**src/rtl/accel_host_arbiter_if.sv**
```systemverilog
// Host/accelerator bus bundle for accel_host_arbiter: two requester channels on the
// host side and the single write, read-request and read-data channels of the accelerator.
interface accel_host_arbiter_if #(
    parameter int ADDR_W = 32,
    parameter int DATA_W = 32
);
    logic [1:0]             m_write_en;
    logic [1:0]             m_write_rdy;
    logic [1:0][ADDR_W-1:0] m_write_addr;
    logic [1:0][DATA_W-1:0] m_write_data;

    logic [1:0]             m_read_en;
    logic [1:0]             m_read_rdy;
    logic [1:0][ADDR_W-1:0] m_read_addr;
    logic [1:0]             m_read_data_rdy;
    logic [1:0]             m_read_data_vld;
    logic [DATA_W-1:0]      m_read_data;

    logic                   write_en;
    logic                   write_rdy;
    logic [ADDR_W-1:0]      write_addr;
    logic [DATA_W-1:0]      write_data;

    logic                   read_en;
    logic                   read_rdy;
    logic [ADDR_W-1:0]      read_addr;
    logic                   read_data_rdy;
    logic                   read_data_vld;
    logic [DATA_W-1:0]      read_data;

    // The arbiter's view of the bundle
    modport slave (
        input  m_write_en, m_write_addr, m_write_data,
        input  m_read_en, m_read_addr, m_read_data_rdy,
        input  write_rdy, read_rdy, read_data_vld, read_data,
        output m_write_rdy, m_read_rdy, m_read_data_vld, m_read_data,
        output write_en, write_addr, write_data,
        output read_en, read_addr, read_data_rdy
    );

    // The environment's view: host requesters plus the accelerator
    modport master (
        output m_write_en, m_write_addr, m_write_data,
        output m_read_en, m_read_addr, m_read_data_rdy,
        output write_rdy, read_rdy, read_data_vld, read_data,
        input  m_write_rdy, m_read_rdy, m_read_data_vld, m_read_data,
        input  write_en, write_addr, write_data,
        input  read_en, read_addr, read_data_rdy
    );
endinterface

```
**src/rtl/accel_host_arbiter.sv**
```systemverilog
// Two-requester round-robin arbiter sharing the accelerator's write and read ports.
// Define ARB_TIMEOUT_EN to add the read-response watchdog and the rd_timeout flag.
module accel_host_arbiter #(
    parameter int ADDR_W  = 32,
    parameter int DATA_W  = 32,
    parameter int TIMEOUT = 1024
) (
    input  logic                 clk,
    input  logic                 rst_n,
    accel_host_arbiter_if.slave  bus
`ifdef ARB_TIMEOUT_EN
    ,
    output logic                 rd_timeout
`endif
);

    typedef enum logic {W_IDLE, W_ISSUE} wrState_t;
    typedef enum logic [1:0] {R_IDLE, R_ISSUE, R_RESP} rdState_t;

    wrState_t          wrState_q, wrState_d;
    logic              wrPref_q, wrPref_d;
    logic [ADDR_W-1:0] wrAddr_q, wrAddr_d;
    logic [DATA_W-1:0] wrData_q, wrData_d;
    logic [1:0]        wrReady, wrTake;

    rdState_t          rdState_q, rdState_d;
    logic              rdPref_q, rdPref_d;
    logic              rdOwner_q, rdOwner_d;
    logic [ADDR_W-1:0] rdAddr_q, rdAddr_d;
    logic [1:0]        rdReady, rdTake;
    logic              rdForced, respVld, respDone;

    // A requester is only held off when the other one also asks and holds the preference
    assign wrReady = (wrState_q == W_IDLE) ?
                     {(!bus.m_write_en[0] || wrPref_q), (!bus.m_write_en[1] || !wrPref_q)} : 2'b00;
    assign wrTake  = bus.m_write_en & wrReady;

    always_comb begin
        wrState_d = wrState_q;
        wrPref_d  = wrPref_q;
        wrAddr_d  = wrAddr_q;
        wrData_d  = wrData_q;
        case (wrState_q)
            W_IDLE: begin
                if (|wrTake) begin
                    wrAddr_d  = bus.m_write_addr[wrTake[1]];
                    wrData_d  = bus.m_write_data[wrTake[1]];
                    wrPref_d  = !wrTake[1];
                    wrState_d = W_ISSUE;
                end
            end
            W_ISSUE: begin
                if (bus.write_rdy) wrState_d = W_IDLE;
            end
            default: wrState_d = W_IDLE;
        endcase
    end

    always_ff @(posedge clk or negedge rst_n) begin
        if (!rst_n) begin
            wrState_q <= W_IDLE;
            wrPref_q  <= 1'b0;
            wrAddr_q  <= '0;
            wrData_q  <= '0;
        end else begin
            wrState_q <= wrState_d;
            wrPref_q  <= wrPref_d;
            wrAddr_q  <= wrAddr_d;
            wrData_q  <= wrData_d;
        end
    end

    assign bus.m_write_rdy = wrReady;
    assign bus.write_en    = (wrState_q == W_ISSUE);
    assign bus.write_addr  = wrAddr_q;
    assign bus.write_data  = wrData_q;

    assign rdReady = (rdState_q == R_IDLE) ?
                     {(!bus.m_read_en[0] || rdPref_q), (!bus.m_read_en[1] || !rdPref_q)} : 2'b00;
    assign rdTake  = bus.m_read_en & rdReady;

`ifdef ARB_TIMEOUT_EN
    localparam int CNT_W = $clog2(TIMEOUT + 1);
    localparam logic [CNT_W-1:0] CNT_MAX = CNT_W'(TIMEOUT);

    logic [CNT_W-1:0] rdCnt_q, rdCnt_d;
    logic             rdTimeout_q, rdTimeout_d;

    // Counter saturates at the limit so the forced response stays up until the owner takes it
    always_comb begin
        rdCnt_d     = rdCnt_q;
        rdTimeout_d = rdTimeout_q | (rdForced && bus.m_read_data_rdy[rdOwner_q]);
        if (rdState_q == R_ISSUE && bus.read_rdy)
            rdCnt_d = '0;
        else if (rdState_q == R_RESP && !bus.read_data_vld && rdCnt_q != CNT_MAX)
            rdCnt_d = rdCnt_q + CNT_W'(1);
    end

    always_ff @(posedge clk or negedge rst_n) begin
        if (!rst_n) begin
            rdCnt_q     <= '0;
            rdTimeout_q <= 1'b0;
        end else begin
            rdCnt_q     <= rdCnt_d;
            rdTimeout_q <= rdTimeout_d;
        end
    end

    assign rdForced   = (rdState_q == R_RESP) && !bus.read_data_vld && (rdCnt_q == CNT_MAX);
    assign rd_timeout = rdTimeout_q;
`else
    assign rdForced = 1'b0;
`endif

    assign respVld  = (rdState_q == R_RESP) && (bus.read_data_vld || rdForced);
    assign respDone = respVld && bus.m_read_data_rdy[rdOwner_q];

    always_comb begin
        rdState_d = rdState_q;
        rdPref_d  = rdPref_q;
        rdOwner_d = rdOwner_q;
        rdAddr_d  = rdAddr_q;
        case (rdState_q)
            R_IDLE: begin
                if (|rdTake) begin
                    rdAddr_d  = bus.m_read_addr[rdTake[1]];
                    rdOwner_d = rdTake[1];
                    rdPref_d  = !rdTake[1];
                    rdState_d = R_ISSUE;
                end
            end
            R_ISSUE: begin
                if (bus.read_rdy) rdState_d = R_RESP;
            end
            R_RESP: begin
                if (respDone) rdState_d = R_IDLE;
            end
            default: rdState_d = R_IDLE;
        endcase
    end

    always_ff @(posedge clk or negedge rst_n) begin
        if (!rst_n) begin
            rdState_q <= R_IDLE;
            rdPref_q  <= 1'b0;
            rdOwner_q <= 1'b0;
            rdAddr_q  <= '0;
        end else begin
            rdState_q <= rdState_d;
            rdPref_q  <= rdPref_d;
            rdOwner_q <= rdOwner_d;
            rdAddr_q  <= rdAddr_d;
        end
    end

    assign bus.m_read_rdy      = rdReady;
    assign bus.read_en         = (rdState_q == R_ISSUE);
    assign bus.read_addr       = rdAddr_q;
    assign bus.read_data_rdy   = (rdState_q == R_RESP) && bus.m_read_data_rdy[rdOwner_q];
    assign bus.m_read_data_vld = respVld ? (rdOwner_q ? 2'b10 : 2'b01) : 2'b00;
    assign bus.m_read_data     = rdForced ? DATA_W'(32'hDEAD_BEEF) : bus.read_data;

endmodule

```
**src/flat_wrapper.sv**
```systemverilog
// flat-port wrapper written by rule: the top's interface ports become plain ports
module accel_host_arbiter_flat 
#(
    parameter int ADDR_W  = 32,
    parameter int DATA_W  = 32,
    parameter int TIMEOUT = 1024
)
  (clk, rst_n, bus_m_write_en, bus_m_write_addr, bus_m_write_data, bus_m_read_en, bus_m_read_addr, bus_m_read_data_rdy, bus_write_rdy, bus_read_rdy, bus_read_data_vld, bus_read_data, bus_m_write_rdy, bus_m_read_rdy, bus_m_read_data_vld, bus_m_read_data, bus_write_en, bus_write_addr, bus_write_data, bus_read_en, bus_read_addr, bus_read_data_rdy);
  accel_host_arbiter_if #(.ADDR_W(ADDR_W), .DATA_W(DATA_W)) bus_i ();
  input  logic clk;
  input  logic rst_n;
  input wire logic [$bits(bus_i.m_write_en)-1:0] bus_m_write_en;
  input wire logic [$bits(bus_i.m_write_addr)-1:0] bus_m_write_addr;
  input wire logic [$bits(bus_i.m_write_data)-1:0] bus_m_write_data;
  input wire logic [$bits(bus_i.m_read_en)-1:0] bus_m_read_en;
  input wire logic [$bits(bus_i.m_read_addr)-1:0] bus_m_read_addr;
  input wire logic [$bits(bus_i.m_read_data_rdy)-1:0] bus_m_read_data_rdy;
  input wire logic [$bits(bus_i.write_rdy)-1:0] bus_write_rdy;
  input wire logic [$bits(bus_i.read_rdy)-1:0] bus_read_rdy;
  input wire logic [$bits(bus_i.read_data_vld)-1:0] bus_read_data_vld;
  input wire logic [$bits(bus_i.read_data)-1:0] bus_read_data;
  output wire logic [$bits(bus_i.m_write_rdy)-1:0] bus_m_write_rdy;
  output wire logic [$bits(bus_i.m_read_rdy)-1:0] bus_m_read_rdy;
  output wire logic [$bits(bus_i.m_read_data_vld)-1:0] bus_m_read_data_vld;
  output wire logic [$bits(bus_i.m_read_data)-1:0] bus_m_read_data;
  output wire logic [$bits(bus_i.write_en)-1:0] bus_write_en;
  output wire logic [$bits(bus_i.write_addr)-1:0] bus_write_addr;
  output wire logic [$bits(bus_i.write_data)-1:0] bus_write_data;
  output wire logic [$bits(bus_i.read_en)-1:0] bus_read_en;
  output wire logic [$bits(bus_i.read_addr)-1:0] bus_read_addr;
  output wire logic [$bits(bus_i.read_data_rdy)-1:0] bus_read_data_rdy;
  assign bus_i.m_write_en = bus_m_write_en;
  assign bus_i.m_write_addr = bus_m_write_addr;
  assign bus_i.m_write_data = bus_m_write_data;
  assign bus_i.m_read_en = bus_m_read_en;
  assign bus_i.m_read_addr = bus_m_read_addr;
  assign bus_i.m_read_data_rdy = bus_m_read_data_rdy;
  assign bus_i.write_rdy = bus_write_rdy;
  assign bus_i.read_rdy = bus_read_rdy;
  assign bus_i.read_data_vld = bus_read_data_vld;
  assign bus_i.read_data = bus_read_data;
  assign bus_m_write_rdy = bus_i.m_write_rdy;
  assign bus_m_read_rdy = bus_i.m_read_rdy;
  assign bus_m_read_data_vld = bus_i.m_read_data_vld;
  assign bus_m_read_data = bus_i.m_read_data;
  assign bus_write_en = bus_i.write_en;
  assign bus_write_addr = bus_i.write_addr;
  assign bus_write_data = bus_i.write_data;
  assign bus_read_en = bus_i.read_en;
  assign bus_read_addr = bus_i.read_addr;
  assign bus_read_data_rdy = bus_i.read_data_rdy;
  accel_host_arbiter #(.ADDR_W(ADDR_W), .DATA_W(DATA_W), .TIMEOUT(TIMEOUT)) u_core (.clk(clk), .rst_n(rst_n), .bus(bus_i));
endmodule
```
**config.mk**
```make
export PLATFORM = ihp-sg13g2
export DESIGN_NAME = accel_host_arbiter_flat
export DESIGN_NICKNAME = d
export VERILOG_FILES = /design/src/rtl/accel_host_arbiter_if.sv /design/src/rtl/accel_host_arbiter.sv /design/src/flat_wrapper.sv
export SDC_FILE = /design/constraint.sdc
export NUM_CORES = 1
export LEC_CHECK = 0
export BUFFER_PORTS_ARGS = -buffer_cell sg13g2_buf_2
export CORE_MARGIN = 20
export CORE_UTILIZATION = 30
export DETAILED_ROUTE_END_ITERATION = 8
export GPL_ROUTABILITY_DRIVEN = 1
export PLACE_DENSITY_LB_ADDON = 0.2
export SETUP_SLACK_MARGIN = 0.3
export SKIP_CTS_REPAIR_TIMING = 1
export SLEW_MARGIN = 20
export SYNTH_ARGS = -nofsm -noshare
export SYNTH_HDL_FRONTEND = slang
export SYNTH_SLANG_ARGS = --single-unit
```
**constraint.sdc**
```tcl
create_clock -name clk -period 0.9 [get_ports clk]
set_clock_uncertainty 0.05 [all_clocks]
set_input_delay 0.09 -clock clk [delete_from_list [all_inputs] [get_ports clk]]
set_output_delay 0.09 -clock clk [all_outputs]
set_load 0.03 [all_outputs]
```
==> results of run 1 <==
path summary, 6_finish.rpt:
check	start	to	slack [ps]	depth (start not counted)
setup reg to reg	u_core.rdState_q[1]	u_core.bus.read_addr[31]	-240	7
max in group asynchronous	rst_n	u_core.bus.write_data[2]	390	2
min in group asynchronous	rst_n	u_core.bus.read_addr[28]	50	2
hold / removal	bus_read_data_vld	u_core.rdState_q[1]	9	4
setup / recovery	u_core.rdState_q[1]	u_core.bus.read_addr[31]	-240	7
hold reg to reg	u_core.bus.read_addr[24]	u_core.bus.read_addr[24]	250	2
area by class of cell:
cell class / count / area share (%)
Timing Repair Buffer: 677 / 52.2
Sequential cell: 102 / 26.5
Multi-Input combinational cell: 388 / 17.0
Clock buffer: 17 / 3.84
Clock inverter: 10 / 0.279
Inverter: 4 / 0.139
logic make-up after synthesis:
kind of cell           count (synthesis)  share of synthesized area [%]
and+or+nand+nor                      347                           29.6
AOI/OAI and AO/OA                     40                           4.49
muxes                                  1                          0.192
DFF                                  102                           52.8
buffers and inverters                 77                           13.0
state kept, by name (all words and copies together), names as in the netlist:
name,cells
u_core.bus.read_addr,32
u_core.bus.write_addr,32
u_core.bus.write_data,32
u_core.rdState_q,2
u_core.bus.write_en,1
u_core.rdOwner_q,1
u_core.rdPref_q,1
u_core.wrPref_q,1
cell usage after synthesis (2+ instances only):
master    count  share of area (%)
nand2_1     196                 15
nand3_1     128                 12
dfrbpq_1    102                 53
a22oi_1      33                3.8
buf_1        33                2.5
buf_8        21                5.2
nor2_1        9               0.69
buf_4         8                1.2
buf_16        7                3.4
buf_2         4               0.38
inv_1         4               0.23
o21ai_1       4               0.38
nor2b_1       3               0.29
a21oi_1       2               0.19
and2_1        2               0.19
and3_1        2               0.27
nand2b_1      2               0.19
power by group through the flow:
stage	clock network (mW)	logic (mW)	registers, mW
floorplan	0	3.08	11.3
global placement	0	7.67	9.59
detailed placement	0	7.64	9.62
CTS	4.15	7.64	9.59
global route	4.32	13.3	10.5
finish	4.09	12.6	10.4
routing by layer:
layer | vias to the layer above | track usage, % | wire length (um)
Metal3 | 302 | 14.4 | 16500
Metal4 | 6 | 0.0648 | 2070
Metal5 | - | 0 | 19
Metal1 | 3202 | - | -
Metal2 | 3130 | 16.5 | 19700
critical path: stages, from the launching register on:
cell and delay (ps):
dfrbpq_2 190, buf_1 70, or2_1 120, nor3_2 150, buf_8 130, buf_1 90, a21oi_2 70, a22oi_1 130
through the flow:
| step | hold WS, ps | power, mW | std cells |
|---|---|---|---|
| after floorplan | 114 | 14.4 | 567 |
| after global placement | 130 | 17.3 | 911 |
| after detailed placement | 130 | 17.3 | 911 |
| after CTS | -144 | 21.4 | 938 |
| after global routing | 13.2 | 28.1 | 1198 |
| final | 8.97 | 27.1 | 1198 |
==> impl_metrics.csv, run 1 <==
group,metric,value,unit
floorplan,die_h,218,um
detailed_routing,routedWlPerCell,32.0,um
logic_synthesis,synthesis.nets,802,
placement,gp_congestion,0.620,
floorplan,core-area,30800,um^2
global_route,grt.overflow.total,0,
clock_tree,clockBufferDepth,2,
clock_tree,insertion_delay,300,ps
floorplan,row_count,46,
power,p_leak,991,nW
logic_synthesis,synthFlopType,"dfrbpq_1",
run_status,status,"complete, but fails checks",
detailed_routing,drc,0,
clock_tree,htreeDepth,4,
logic_synthesis,yosys_warnings,1,
placement,hpwlAfterDp,23700,um
power,intPower,19.3,mW
placement,placed_cell_area,12600,um^2
clock_tree,path_clk_slew,30,ps
global_route,grt_pass1_wl,40700,um
logic_synthesis,syn_area,9470,um^2
timing,final.period_utilization,127,%
run_status,violations,"max-fanout violations, negative setup slack",
detailed_routing,wl,38300,um
timing,setup_violations,106,
hold_path,hold_class,"input pin to flop",
logic_synthesis,synthCells,567,
finish,seq_area,5170,um^2
timing,worst_pin_slew,197,ps
placement,port_buffers,307,
detailed_routing,ant_nets,0,
timing,finalHoldViolCount,0,
power,combPwrFrac,46.5,%
setup_path,worstPathRequired,1000,ps
finish,syn2layout_area_growth,106,%
logic_synthesis,synth_cell_types,24,
detailed_routing,drt-initial-drc-count,394,
power,seqPwrFrac,38.4,%
timing,drv_slew,0,
clock_tree,cts_sinks,102,
logic_synthesis,yosysSeqAreaShare,52.8,%
power,clkPwrFrac,15.1,%
power,netSwitchingFraction,28.9,%
power,ir_drop,31.6,mV
floorplan,nWellTaps,0,
logic_synthesis,synth_seq_cells,102,
finish,multi_input_area,3310,um^2
timing,setup_ws,-245,ps
timing,max_slew_margin,92.1,%
flow_run,drv_cap,0,
detailed_routing,post_drt_via_cell_ratio,5.54,
floorplan,pin_count,372,
logic_synthesis,avgSynthCellArea,16.7,um^2
floorplan,die_area,47400,um^2
finish,nFillCells,1365,
setup_path,critPathLaunchType,"flop",
setup_path,criticalPathCategory,"flop to flop",
detailed_routing,drt_first_pass_iters,4,
detailed_routing,vias,6640,
placement,pre_cts_slack,-118,ps
setup_path,cp.arrival,1240,ps
finish,final_util,63.4,%
clock_tree,cts_root_buf,"buf_8",
timing,final.setup.tns,-15110,ps
setup_path,crit_fanout,8,
floorplan,start_util,30.7,%
finish,num_antenna_cells,0,
timing,fmax,874,MHz
finish,nets,1425,
finish,drive_gt1_share,45.2,%
finish,mostFrequentLayoutCells,"230 x buf_2, 195 x dlygate4sd3_1, 189 x nand2_1, 147 x buf_8, 128 x nand3_1",
clock_tree,cts_tree,"built",
timing,post-route-min-period,1140,ps
floorplan,die_w,218,um
global_route,grt_usage,7.72,%
clock_tree,cts_made_buffers,17,
global_route,first_global_vias,5587,
timing,fanout_violations,1,
power,p_per_area,1390,nW/um^2
global_route,antenna_found_initial,0,
timing,grt_setup_unrepaired,"yes",
finish,final_area,19500,um^2
power,switching_power,7.81,mW
finish,final_common_cell,"buf_2",
global_route,grt_max_degree,17,
setup_path,cp-end-kind,"flop",
Power figures use the tool's default switching activity.
==> inputs of run 2 (changes only) <==
--- a/config.mk
+++ b/config.mk
@@ -6,8 +6,10 @@
 export NUM_CORES = 1
 export LEC_CHECK = 0
 export BUFFER_PORTS_ARGS = -buffer_cell sg13g2_buf_2
+export CAP_MARGIN = 20
 export CORE_MARGIN = 20
 export CORE_UTILIZATION = 30
+export CTS_BUF_LIST = sg13g2_buf_8
 export DETAILED_ROUTE_END_ITERATION = 8
 export GPL_ROUTABILITY_DRIVEN = 1
 export PLACE_DENSITY_LB_ADDON = 0.2
==> constraint.sdc (replaced) <==
create_clock -name clk -period 1.35 [get_ports clk]
set_clock_uncertainty 0.05 [all_clocks]
set_input_delay 0.135 -clock clk [delete_from_list [all_inputs] [get_ports clk]]
set_output_delay 0.135 -clock clk [all_outputs]
set_load 0.03 [all_outputs]
==> impl_metrics.csv, run 2 (synthesis gave the netlist of run 1 again) <==
group,metric,value,unit
flow_run,drv_cap,0,
power,fin_total_pwr,13.1,mW
clock_tree,cts_tree,"built",
clock_tree,htreeDepth,4,
detailed_routing,wl,28200,um
detailed_routing,drt-initial-drc-count,199,
clock_tree,cts_root_buf,"buf_8",
power,ir_drop,17.9,mV
timing,max_slew_margin,90.2,%
timing,final.period_utilization,76.8,%
finish,mostFrequentLayoutCells,"318 x buf_2, 195 x nand2_1, 128 x nand3_1, 97 x dfrbpq_1, 59 x buf_1",
hold_path,hold_class,"input pin to flop",
finish,final_common_cell,"buf_2",
power,p_per_area,999,nW/um^2
detailed_routing,post_drt_via_cell_ratio,5.38,
placement,hpwlAfterDp,23400,um
setup_path,reg2reg_from,"u_core.bus.write_en",
timing,post-route-min-period,1040,ps
setup_path,rrSetupSlack,310,ps
placement,placed_cells,889,
detailed_routing,drc,0,
placement,gp_congestion,0.624,
timing,fanout_violations,1,
clock_tree,cts_sinks,102,
placement,port_buffers,307,
setup_path,crit_fanout,7,
setup_path,critPathLaunch,"u_core.bus.write_en",
setup_path,rr_worst_depth,6,
timing,final.setup.tns,0,ps
global_route,grt_pass1_wl,40300,um
detailed_routing,routedWlPerCell,29.8,um
clock_tree,clockBufferDepth,2,
floorplan,pin_count,372,
detailed_routing,vias,5086,
global_route,grt.overflow.total,0,
setup_path,cp.arrival,1100,ps
floorplan,row_count,46,
finish,num_antenna_cells,0,
clock_tree,cts_made_buffers,17,
floorplan,die_w,218,um
timing,drv_slew,0,
setup_path,worstPathRequired,1420,ps
setup_path,critPathLaunchType,"flop",
power,p_leak,1190,nW
finish,syn2layout_area_growth,38.3,%
floorplan,nWellTaps,0,
global_route,first_global_vias,5478,
floorplan,die_area,47400,um^2
timing,setup_violations,0,
timing,fmax,965,MHz
floorplan,die_h,218,um
global_route,grt_usage,7.71,%
setup_path,cp-end-kind,"flop",
finish,drive_gt1_share,41.0,%
clock_tree,path_clk_slew,30,ps
global_route,grt_max_degree,17,
detailed_routing,drt_first_pass_iters,4,
finish,final_util,42.5,%
run_status,violations,"max-fanout violations",
setup_path,criticalPathCategory,"flop to flop",
finish,nets,1173,
timing,worst_pin_slew,245,ps
timing,finalHoldViolCount,0,
global_route,antenna_found_initial,0,
timing,grt_setup_unrepaired,"yes",
finish,fin_cells,946,
floorplan,start_util,30.7,%
floorplan,core-area,30800,um^2
setup_path,crit_path_end,"u_core.bus.write_data[8]",
detailed_routing,ant_nets,0,
setup_path,r2r_end,"u_core.bus.write_data[8]",
run_status,status,"complete, but fails checks",
clock_tree,insertion_delay,240,ps
-- run 2: cell count changes in the layout (fill, tap and decap cells not counted), sizes merged --
cell / previous run / this run
dlygate4sd3: 195 / 11
buf: 499 / 431
-- run 2: critical path: stages (launching register included) --
cell and delay (ps):
dfrbpq_2 200, nand2b_2 120, or2_2 220, buf_16 120, buf_1 80, nand3_1 50, nand3_1 80
-- run 2: layout make-up --
type	count	area, um^2
clock buffer	17	401
inverter	4	21.8
clock inverter	10	54.4
multi-input combinational	388	3270
timing repair buffer	425	4340
sequential	102	5010
fill	1987	17700
-- run 2: power by group --
part	switching (mW)	internal, mW
Combinational	2.99	1.98
Sequential	0.446	5.94
Clock	0.779	0.941
Total	4.22	8.86
-- run 2: layer usage --
layer | share of wire, % | track usage [%] | wire length, um
Metal5 | 0 | 0 | 0
Metal4 | 1.2 | 0.120 | 330
Metal2 | 46 | 16.0 | 12800
Metal3 | 53 | 14.7 | 15000
-- run 2: worst min-delay path by stage --
stage | startpoint | end | slack (ps) | cells after the start
finish | bus_m_write_data[23] | u_core.bus.write_data[23] | 30 | 3
floorplan | bus_write_rdy | u_core.bus.write_en | 160 | 1
global placement | u_core.bus.read_addr[30] | u_core.bus.read_addr[30] | 220 | 2
detailed placement | bus_read_data[29] | bus_m_read_data[29] | 220 | 0
CTS | bus_write_rdy | u_core.bus.write_en | -30 | 2
global route | bus_m_read_addr[60] | u_core.bus.read_addr[28] | 1 | 3
-- run 2: stage by stage --
stage | setup slack (ps) | hold slack [ps] | cell area, um^2
after floorplan | 345 | 159 | 9470
after global placement | 167 | 220 | 11800
after detailed placement | 177 | 220 | 11800
after CTS | 190 | -34.7 | 12300
after global routing | 247 | 1.03 | 13100
final | 314 | 30.7 | 13100
==> inputs of run 3 (changes only) <==
--- a/config.mk
+++ b/config.mk
@@ -5,6 +5,7 @@
 export SDC_FILE = /design/constraint.sdc
 export NUM_CORES = 1
 export LEC_CHECK = 0
+export ABC_AREA = 1
 export BUFFER_PORTS_ARGS = -buffer_cell sg13g2_buf_2
 export CAP_MARGIN = 20
 export CORE_MARGIN = 20
==> constraint.sdc (replaced) <==
create_clock -name clk -period 1.1 [get_ports clk]
set_clock_uncertainty 0.05 [all_clocks]
set_input_delay 0.11 -clock clk [delete_from_list [all_inputs] [get_ports clk]]
set_output_delay 0.11 -clock clk [all_outputs]
set_load 0.03 [all_outputs]
==> impl_metrics.csv, run 3 <==
group,metric,value,unit
run_status,status,"complete, but fails checks",
run_status,violations,"max-fanout violations, negative setup slack",
setup_path,critPathSlowestCell,"dfrbpq_2",
setup_path,cp_slowest_stage_delay,200,ps
timing,fmax,904,MHz
global_route,antenna_found_initial,0,
hold_path,hold_end,"u_core.bus.read_addr[27]",
setup_path,reg2reg_from,"u_core.rdState_q[0]",
detailed_routing,post_drt_via_cell_ratio,5.27,
floorplan,core-area,34900,um^2
timing,fanout_violations,1,
timing,setup_ws,-5.81,ps
global_route,grt.overflow.total,0,
global_route,first_global_vias,6523,
finish,final_area,15800,um^2
finish,syn2layout_area_growth,47.6,%
floorplan,die_w,229,um
setup_path,cp-end-kind,"flop",
floorplan,pin_count,372,
logic_synthesis,yosysSeqAreaShare,46.5,%
detailed_routing,wl,33400,um
global_route,grt_pass1_wl,46500,um
placement,gp_congestion,0.603,
logic_synthesis,yosys_warnings,1,
floorplan,row_count,49,
setup_path,rr_worst_depth,7,
detailed_routing,vias,6291,
placement,placed_cell_area,13700,um^2
clock_tree,cts_tree,"built",
timing,final.period_utilization,101,%
setup_path,cp.arrival,1170,ps
clock_tree,cts_root_buf,"buf_8",
clock_tree,insertion_delay,240,ps
timing,max_slew_margin,91.1,%
timing,drv_slew,0,
finish,final_common_cell,"buf_2",
detailed_routing,routedWlPerCell,28.0,um
logic_synthesis,synth_xor_area_share,0,%
floorplan,die_h,229,um
logic_synthesis,synth.area.top_cells,"dfrbpq_1 47%, nand2_1 11%, nand3_1 11%",
floorplan,nWellTaps,0,
timing,grt_setup_unrepaired,"yes",
timing,finalHoldViolCount,0,
setup_path,cpMostUsedCell,"nand3_1",
logic_synthesis,synth_comb_area_leader,"simple AND/OR/NAND/NOR gates",
logic_synthesis,synthesis.nets,984,
logic_synthesis,synthCells,749,
setup_path,crit_fanout,8,
placement,port_buffers,307,
logic_synthesis,synth_seq_cells,102,
logic_synthesis,synth_compound_area_share,0.929,%
logic_synthesis,synth.most_common_cell,"nand2_1",
detailed_routing,drt_first_pass_iters,4,
logic_synthesis,synth-simple-area-share,38.2,%
setup_path,r2r_end,"u_core.bus.read_addr[14]",
clock_tree,cts_sinks,102,
logic_synthesis,yosysTopAreaCellShare,46.5,%
power,p_leak,1300,nW
power,fin_total_pwr,17.2,mW
detailed_routing,ant_nets,0,
logic_synthesis,synth_cell_types,20,
timing,setup_violations,5,
timing,final.setup.tns,-20.5,ps
global_route,grt_max_degree,17,
clock_tree,htreeDepth,4,
clock_tree,clockBufferDepth,2,
setup_path,worstPathRequired,1170,ps
floorplan,die_area,52500,um^2
setup_path,critPathLaunchType,"flop",
hold_path,min_from,"bus_m_read_addr[59]",
setup_path,criticalPathCategory,"flop to flop",
finish,drive_gt1_share,38.6,%
finish,num_antenna_cells,0,
finish,nets,1415,
timing,worst_pin_slew,223,ps
timing,post-route-min-period,1110,ps
logic_synthesis,synthFlopType,"dfrbpq_1",
clock_tree,cts_made_buffers,17,
detailed_routing,drt-initial-drc-count,266,
power,ir_drop,14.1,mV
hold_path,whs_path_depth,3,
logic_synthesis,synth.top_cells.by_count,"169 x nand2_1, 129 x nand3_1, 102 x dfrbpq_1",
logic_synthesis,avgSynthCellArea,14.3,um^2
flow_run,drv_cap,0,
logic_synthesis,synthMuxAreaShare,0,%
setup_path,cp_cell_sequence,"nor2_2 > buf_1 > nand3_1 > inv_4 > buf_8 > nand2_2 > nand3_1",
global_route,grt_usage,7.96,%
hold_path,hold_class,"input pin to flop",
setup_path,rrSetupSlack,-6,ps
logic_synthesis,synth_top_area_cell,"dfrbpq_1",
clock_tree,path_clk_slew,30,ps
detailed_routing,drc,0,
floorplan,start_util,30.7,%
finish,mostFrequentLayoutCells,"322 x buf_2, 164 x nand2_1, 129 x nand3_1, 96 x dfrbpq_1, 86 x inv_1",
power,p_per_area,1090,nW/um^2
placement,hpwlAfterDp,27000,um
logic_synthesis,syn_area,10700,um^2
==> run 3: how the worst max path moves through the flow <==
stage	from	end	slack, ps	cells after the start
floorplan	u_core.bus.write_en	u_core.bus.write_addr[10]	240	7
global placement	bus_m_write_en[1]	u_core.bus.write_data[16]	20	7
detailed placement	bus_m_write_en[1]	u_core.bus.write_addr[27]	-150	8
CTS	u_core.rdState_q[0]	bus_m_read_rdy[0]	-100	5
global route	u_core.rdState_q[0]	u_core.bus.read_addr[16]	-70	7
finish	u_core.rdState_q[0]	u_core.bus.read_addr[14]	-6	7
==> run 3: kinds of logic after synthesis <==
group / count (synthesis)
buffers and inverters: 169
AND/OR/NAND/NOR: 467
AO/OA/AOI/OAI: 11
flip-flops: 102
==> run 3: power breakdown <==
group          switching, mW  internal (mW)  total (mW)
logic                   4.08           3.24        7.32
registers              0.588           7.19        7.78
clock network          0.958           1.17        2.13
==> run 3: per-stage QoR <==
step	utilization (%)	setup slack, ps	hold WS [ps]	instances
floorplan	-	237	134	749
global placement	39.1	18.9	170	1088
detailed placement	39.1	-152	170	1091
CTS	40.5	-99.6	-57.1	1123
global route	45.4	-73.6	2.00	1193
finish	45.4	-5.81	22.3	1193
==> run 3: cell type report <==
class / count / area, um^2
Timing Repair Buffer: 501 / 5630
Sequential cell: 102 / 5010
Inverter: 80 / 470
Clock inverter: 15 / 81.6
Multi-Input combinational cell: 478 / 4260
Fill cell: 2183 / 19100
Clock buffer: 17 / 401
==> run 3: per-layer routing <==
metal	vias to the layer above	track usage [%]	wire length, um
Metal5	-	0	0
Metal4	0	0.0168	258
Metal1	3360	-	-
Metal2	2872	17.2	16500
Metal3	59	14.8	16700
==> run 3: critical path, delay by kind of cell, from the launching register on <==
family / cells / cell delay, ps
simple gates: 4 / 360
buf+inv: 3 / 380
flops: 1 / 200
